`src/rtl/regread_port_arbiter.sv`:
```
// rtl/regread_port_arbiter.sv - round-robin arbiter sharing one register-file read port
// Optional zero-register bypass enabled by defining REGREAD_XZR_EN.
module regread_port_arbiter #(
  parameter int NREQ  = 4,
  parameter int DATAW = 64
) (
  input  logic               clk,
  input  logic               reset_n,
  input  logic               stall,
  input  logic [NREQ-1:0]    req,
  input  logic [NREQ*5-1:0]  addr,
  output logic [4:0]         port_sel,
  input  logic [DATAW-1:0]   port_rdata,
  output logic [NREQ-1:0]    grant,
  output logic [NREQ-1:0]    ack,
  output logic [DATAW-1:0]   rdata,
  output logic               busy
);

  localparam int PW = $clog2(NREQ);
  localparam logic [PW:0]   NREQ_P = (PW+1)'(NREQ);
  localparam logic [PW-1:0] LAST   = PW'(NREQ - 1);

  logic [PW-1:0]   ptr;
  logic [PW-1:0]   win;
  logic [PW-1:0]   nptr;
  logic [PW:0]     idx;
  logic            found;
  logic [NREQ-1:0] elig;
  logic [NREQ-1:0] gnext;
  logic [4:0]      addr_arr [NREQ];
  logic [4:0]      win_addr;
  logic            win_xzr;
  logic            gnt_xzr;

  always_comb begin
    for (int i = 0; i < NREQ; i++) begin
      addr_arr[i] = addr[i*5 +: 5];
    end
  end

  // A requester already holding the port or just acked has not yet dropped req.
  assign elig = req & ~grant & ~ack;

  always_comb begin
    found = 1'b0;
    win   = '0;
    idx   = '0;
    for (int k = 0; k < NREQ; k++) begin
      idx = {1'b0, ptr} + (PW+1)'(k);
      if (idx >= NREQ_P) begin
        idx = idx - NREQ_P;
      end
      if (!found && elig[idx[PW-1:0]]) begin
        found = 1'b1;
        win   = idx[PW-1:0];
      end
    end
  end

  always_comb begin
    gnext      = '0;
    gnext[win] = 1'b1;
  end

  assign win_addr = addr_arr[win];
  assign nptr     = (win == LAST) ? '0 : win + 1'b1;

`ifdef REGREAD_XZR_EN
  assign win_xzr = (win_addr == 5'd31);
`else
  assign win_xzr = 1'b0;
`endif

  always_ff @(posedge clk or negedge reset_n) begin
    if (!reset_n) begin
      grant    <= '0;
      ack      <= '0;
      rdata    <= '0;
      port_sel <= '0;
      ptr      <= '0;
      gnt_xzr  <= 1'b0;
    end else begin
      ack <= grant;
      if (|grant) begin
        rdata <= gnt_xzr ? '0 : port_rdata;
      end
      if (!stall && found) begin
        grant   <= gnext;
        ptr     <= nptr;
        gnt_xzr <= win_xzr;
        // Zero-register reads leave the mux select where it was.
        if (!win_xzr) begin
          port_sel <= win_addr;
        end
      end else begin
        grant   <= '0;
        gnt_xzr <= 1'b0;
      end
    end
  end

  assign busy = (|grant) | (|ack);

endmodule

```
`config.mk`:
```
export PLATFORM = asap7
export DESIGN_NAME = regread_port_arbiter
export DESIGN_NICKNAME = d
export VERILOG_FILES = /design/src/rtl/regread_port_arbiter.sv
export SDC_FILE = /design/constraint.sdc
export NUM_CORES = 1
export LEC_CHECK = 0
export BUFFER_PORTS_ARGS = -buffer_cell BUFx2_ASAP7_75t_R
export CORE_ASPECT_RATIO = 0.6
export CORE_UTILIZATION = 25
export CORNER = TC
export DETAILED_ROUTE_END_ITERATION = 12
export HOLD_SLACK_MARGIN = 12.0
export REMOVE_ABC_BUFFERS = 1
export SLEW_MARGIN = 30
export SYNTH_ARGS = -nofsm -noshare
export SYNTH_HDL_FRONTEND = slang
export SYNTH_SLANG_ARGS = --single-unit
```
`constraint.sdc`:
```
# times in ps, capacitances in fF
create_clock -name clk -period 520 [get_ports clk]
set_input_delay 156 -clock clk [delete_from_list [all_inputs] [get_ports clk]]
set_output_delay 156 -clock clk [all_outputs]
set_load 2 [all_outputs]
```
==> impl_metrics.env, run 1 <==
export IMPL_status="finished, final reports clean"
export IMPL_p_leak_uw=0.04490
export IMPL_track_usage_pct=5.659
export IMPL_vias_per_cell=5.803
export IMPL_tritoncts="done"
export IMPL_syn_avg_cell_area_um2=0.1444
export IMPL_die_w_um=20.90
export IMPL_cts_sinks=79
export IMPL_synth_warnings=1
export IMPL_finalCritPeriodShare_pct=86.10
export IMPL_synth_cells=371
export IMPL_syn2layout_area_growth_pct=35.73
export IMPL_fin_util_pct=34.86
export IMPL_hold_path_class="reg -> reg"
export IMPL_layout_commonest_cell="BUFx2"
export IMPL_netlist_area_um2=53.58
export IMPL_fin_area_um2=72.73
export IMPL_firstDrtPassIters=4
export IMPL_via_count=4074
export IMPL_endpoint_kind="output pin"
export IMPL_worstPathRequired_ps=364
export IMPL_wl_per_cell_um=1.830
export IMPL_critPathArrivalTime_ps=292
export IMPL_cts_buffers=9
export IMPL_clk_pin_slew_worst_paths_ps=26
export IMPL_slew_viol_final=0
export IMPL_die_h_um=13.34
export IMPL_cts_buffer_depth=2
export IMPL_postPlaceCellArea_um2=70.79
export IMPL_ys_seq_area_share_pct=55.89
export IMPL_ys_seq_elements=79
export IMPL_cts_root_buf="BUFx4"
export IMPL_synth_cell_types=30
export IMPL_core_area_um2=208.6
export IMPL_synth_simple_area_share_pct=16.71
export IMPL_maxCapViolations=0
export IMPL_synth_xor_area_share_pct=0.2993
export IMPL_synth_compound_area_share_pct=17.71
export IMPL_grt_max_degree=129
export IMPL_antennaDiodeCount=0
export IMPL_drc=0
export IMPL_worst_pin_slew_ps=186.2
export IMPL_rsz0062_at_grt="no"
export IMPL_min_period_ps=447.7
export IMPL_num_rows=41
export IMPL_clkLatencyLatePin_ps=65
export IMPL_final_cell_mix="BUFx2, INVx1, DFFASRHQNx1, TIEHIx1, AO21x1"
export IMPL_ios=169
export IMPL_post_cts_setup_buffer_count=0
export IMPL_finalHoldViolCount=0
export IMPL_grt_first_pass_wirelength_um=1981
export IMPL_ant_nets=0
export IMPL_first_iter_violations=85
export IMPL_powerDensity_nw_per_um2=15720
export IMPL_finClkSkew_ps=4.903
export IMPL_hold_buffers=0
export IMPL_timing_fmax_mhz=2233
export IMPL_h_tree_depth=3
export IMPL_synth_fa_ha_area_share_pct=0
export IMPL_max_slew_margin_pct=41.83
export IMPL_final_layout_size_suffix_gt1_share_pct=35.65
export IMPL_setup_violations_final=0
export IMPL_dp_hpwl_um=984.7
export IMPL_power_total_uw=1143
export IMPL_vdd_ir_drop_max_uv=7458
export IMPL_place_congestion=0.5426
export IMPL_initial_core_util_pct=25.68
export IMPL_dieArea_um2=278.8
export IMPL_grt_ovfl_total=0
export IMPL_finalNetCount=707
export IMPL_io_buffers=168
export IMPL_cts_resized_gates=0
export IMPL_critPathLaunchType="flip-flop"
export IMPL_grt_pass1_vias=3782
export IMPL_worstSetupPathType="reg -> out"
export IMPL_worstPathMaxFanout=4
export IMPL_routed_wl_um=1285
export IMPL_synth_comb_area_leader="compound AO/OA/AOI/OAI gates"
synth_stat cells (all sizes together):
cell	count	area, um^2
AND2	5	0.7290
AND3	6	0.6561
AND4	2	0.2041
AND5	1	0.1166
AO21	72	6.299
AO211	2	0.4666
AO221	1	0.1604
AOI21	2	0.2333
AOI221	1	0.2041
BUF	16	1.283
DFFASRHQN	79	29.95
INV	84	3.703
NAND2	2	0.2333
NAND3	2	0.3208
NOR2	66	5.774
OA21	8	0.8165
OA211	5	0.5832
OA22	5	0.7290
OR2	1	0.08748
OR3	7	0.6124
OR4	2	0.2187
TIEHI	1	0.04374
XNOR2	1	0.1604
per-stage QoR:
stage          setup TNS [ps]  std cells  hold WS (ps)  worst slack [ps]
2_1_floorplan           -7014        433         59.56            -256.8
3_3_place_gp                0        686         58.08             127.9
3_5_place_dp                0        686         58.43             125.3
4_1_cts                     0        701         54.03             70.57
5_1_grt                     0        702         55.94             57.97
6_report                    0        702         54.61             72.25
final cells by class:
class | instances | area, um^2
Inverter | 84 | 3.703
Tie cell | 79 | 3.455
Tap cell | 82 | 2.391
Sequential cell | 79 | 29.95
Timing Repair Buffer | 172 | 13.12
Multi-Input combinational cell | 191 | 18.60
Clock buffer | 10 | 1.094
Fill cell | 1050 | 135.9
Clock inverter | 5 | 0.4082
path summary, 6_finish.rpt:
path / start / endpoint / slack, ps / cells past startpoint
worst max-delay path: grant[0] / busy / 72 / 6
worst min-delay path: grant[1] / ack[1] / 55 / 1
worst max register to register: grant[0] / rdata[30] / 194 / 6
worst min register to register: grant[1] / ack[1] / 55 / 1
max in group asynchronous: reset_n / rdata[23] / 308 / 2
min in group asynchronous: reset_n / rdata[14] / 106 / 1
cells by family (layout without fill, tap and decap cells):
group           after synthesis  count (layout)
compound gates               96              96
xor+xnor                      1               1
other cells                   1              79
simple gates                 94              94
buf+inv                     100             271
flops                        79              79
sequential cells by signal (all words and copies together) (netlist names):
name / cells
rdata: 64
ack: 4
ptr: 2
port_sel: 5
grant: 4
power by group:
group          total (uW)  leakage, uW  internal (uW)  switching (uW)
clock                 107      0.00177           41.9            64.9
sequential            380       0.0135            313            67.2
combinational         657       0.0297            307             350
total                1140       0.0449            662             482
per-layer routing:
layer / global-route usage (%) / up-vias / wire [um]
M3: 8.935 / 268 / 488
M2: 13.22 / 2147 / 540
M1: - / 1563 / -
M4: 4.149 / 96 / 186
M5: 2.060 / 0 / 70
M6: 0 / 0 / 0
M7: 0 / - / 0
critical path: stages (launching register included):
cell         delay, ps
DFFASRHQNx1         73
INVx1               23
OR4x1               46
INVx1               12
AND5x1              41
INVx1                9
BUFx2               22
Power figures use the tool's default switching activity.
==> run 2, diff against run 1 <==
--- a/config.mk
+++ b/config.mk
@@ -5,14 +5,15 @@
 export SDC_FILE = /design/constraint.sdc
 export NUM_CORES = 1
 export LEC_CHECK = 0
-export BUFFER_PORTS_ARGS = -buffer_cell BUFx2_ASAP7_75t_R
 export CORE_ASPECT_RATIO = 0.6
 export CORE_UTILIZATION = 25
 export CORNER = TC
 export DETAILED_ROUTE_END_ITERATION = 12
+export DONT_BUFFER_PORTS = 1
 export HOLD_SLACK_MARGIN = 12.0
+export RECOVER_POWER = 25
 export REMOVE_ABC_BUFFERS = 1
-export SLEW_MARGIN = 30
+export SLEW_MARGIN = 10
 export SYNTH_ARGS = -nofsm -noshare
 export SYNTH_HDL_FRONTEND = slang
 export SYNTH_SLANG_ARGS = --single-unit
==> run 2 against run 1 <==
Critical path type unchanged. Die area did not move. First-iteration DRC count fell by 14%. Via count fell by 15%. Count of clock-buffer cells in the layout did not move. Critical endpoint unchanged. Clock skew fell by 0.58 ps. Register-to-register slack got worse by 38 ps. Flip-flop and latch count did not move. Sequential share of layout area rose by 8.5 points.
==> impl_metrics.env, run 2 (same netlist as run 1, synthesis figures left out) <==
export IMPL_final_cell_mix="INVx1, DFFASRHQNx1, TIEHIx1"
export IMPL_timing_fmax_mhz=2263
export IMPL_largest_reg_flops=64
export IMPL_cts_resized_gates=0
export IMPL_maxCapViolations=0
export IMPL_endpoint_kind="output pin"
export IMPL_grt_pass1_vias=3296
export IMPL_via_count=3446
export IMPL_ant_nets=0
export IMPL_cts_buffer_depth=2
export IMPL_r2r_start="grant[0]"
export IMPL_h_tree_depth=3
export IMPL_hold_buffers=0
export IMPL_place_congestion=0.5417
export IMPL_setup_violations_final=0
export IMPL_grt_max_degree=129
export IMPL_core_area_um2=208.6
export IMPL_fillers=936
export IMPL_die_h_um=13.34
export IMPL_post_place_ws_ps=141.5
export IMPL_track_usage_pct=5.297
export IMPL_final_layout_size_suffix_gt1_share_pct=11.33
export IMPL_firstDrtPassIters=4
export IMPL_routed_wl_um=1207
export IMPL_antennaDiodeCount=0
export IMPL_grt_ovfl_total=0
export IMPL_cts_buffers=9
export IMPL_status="finished, final reports clean"
export IMPL_worstHoldStart="grant[1]"
export IMPL_wl_per_cell_um=2.269
export IMPL_io_buffers=0
export IMPL_first_iter_violations=73
export IMPL_critPathLaunchType="flip-flop"
export IMPL_hold_path_class="reg -> reg"
export IMPL_grt_first_pass_wirelength_um=1813
export IMPL_initial_core_util_pct=25.68
export IMPL_reg2reg_depth=6
export IMPL_min_period_ps=442.0
export IMPL_worstPathRequired_ps=364
export IMPL_rsz0062_at_grt="no"
export IMPL_syn2layout_area_growth_pct=12.46
export IMPL_slew_viol_final=0
export IMPL_r2r_end="rdata[30]"
export IMPL_finalHoldViolCount=0
export IMPL_top_regs="rdata (64), port_sel (5)"
export IMPL_max_slew_margin_pct=41.07
export IMPL_tritoncts="done"
export IMPL_worstSetupPathType="reg -> out"
export IMPL_layout_commonest_cell="INVx1"
export IMPL_critPathArrivalTime_ps=286
export IMPL_finalNetCount=537
export IMPL_max_flop_register="rdata"
export IMPL_finClkSkew_ps=4.326
export IMPL_clk_pin_slew_worst_paths_ps=26
export IMPL_die_w_um=20.90
export IMPL_drc=0
export IMPL_dieArea_um2=278.8
export IMPL_worstHoldPathCells=1
export IMPL_worst_pin_slew_ps=188.6
export IMPL_dp_hpwl_um=905.9
export IMPL_post_cts_setup_buffer_count=0
export IMPL_cts_sinks=79
export IMPL_ios=169
export IMPL_vias_per_cell=6.477
export IMPL_reg2reg_slack_ps=156
export IMPL_finalCritPeriodShare_pct=85.00
export IMPL_cts_root_buf="BUFx4"
export IMPL_holdPathEnd="ack[1]"
export IMPL_fin_ws_ps=78.02
export IMPL_clkLatencyLatePin_ps=65
export IMPL_worstPathMaxFanout=4
export IMPL_num_rows=41
## run 2: changes by cell type in the layout (fill, tap and decap cells not counted), sizes merged
cell / before / now
BUF: 182 / 12
## run 2: worst max path at each step
stage,startpoint,end,cells past startpoint,slack [ps]
6_report,grant[0],busy,5,78
5_1_grt,grant[3],busy,5,60
4_1_cts,grant[3],busy,5,71
3_5_place_dp,req[2],port_sel[3],6,142
3_3_place_gp,req[2],port_sel[1],6,149
2_1_floorplan,grant[2],busy,5,-257
## run 2: layout make-up
| type | instances | area (um^2) | area share, % |
|---|---|---|---|
| clock buffer | 10 | 1.123 | 1.863 |
| clock inverter | 5 | 0.3937 | 0.6533 |
| inverter | 84 | 3.703 | 6.146 |
| multi-input combinational | 191 | 18.60 | 30.87 |
| sequential | 79 | 29.95 | 49.70 |
| tap | 82 | 2.391 | 3.968 |
| tie | 79 | 3.455 | 5.734 |
| timing repair buffer | 2 | 0.6415 | 1.065 |
## run 2: critical path, cell delays in order, from the launching register on
cell         delay (ps)
DFFASRHQNx1          72
INVx1                30
OR4x1                48
INVx1                12
AND5x1               42
INVx1                16
## run 2: per-layer routing
layer	wire length, um	global-route usage [%]	up-vias
M1	-	-	1223
M2	446	10.87	1856
M3	472	8.530	262
M4	209	4.965	103
M5	78	2.282	2
M6	0	0	0
M7	0	0	-
## run 2: through the flow
step | TNS (ps) | cells | hold WS [ps] | utilization (%) | cell area, um^2
5_1_grt | 0 | 532 | 55.41 | 28.88 | 60.26
3_3_place_gp | 0 | 516 | 64.55 | 27.95 | 58.31
3_5_place_dp | 0 | 516 | 64.86 | 27.95 | 58.31
2_1_floorplan | -7014 | 433 | 59.56 | - | 55.71
4_1_cts | 0 | 531 | 59.63 | 28.67 | 59.82
6_report | 0 | 532 | 62.79 | 28.88 | 60.26
Power of run 2 is left out: the tool's default activity adds up to more than one toggle a clock period on the data nets, which glitch-free logic cannot reach.
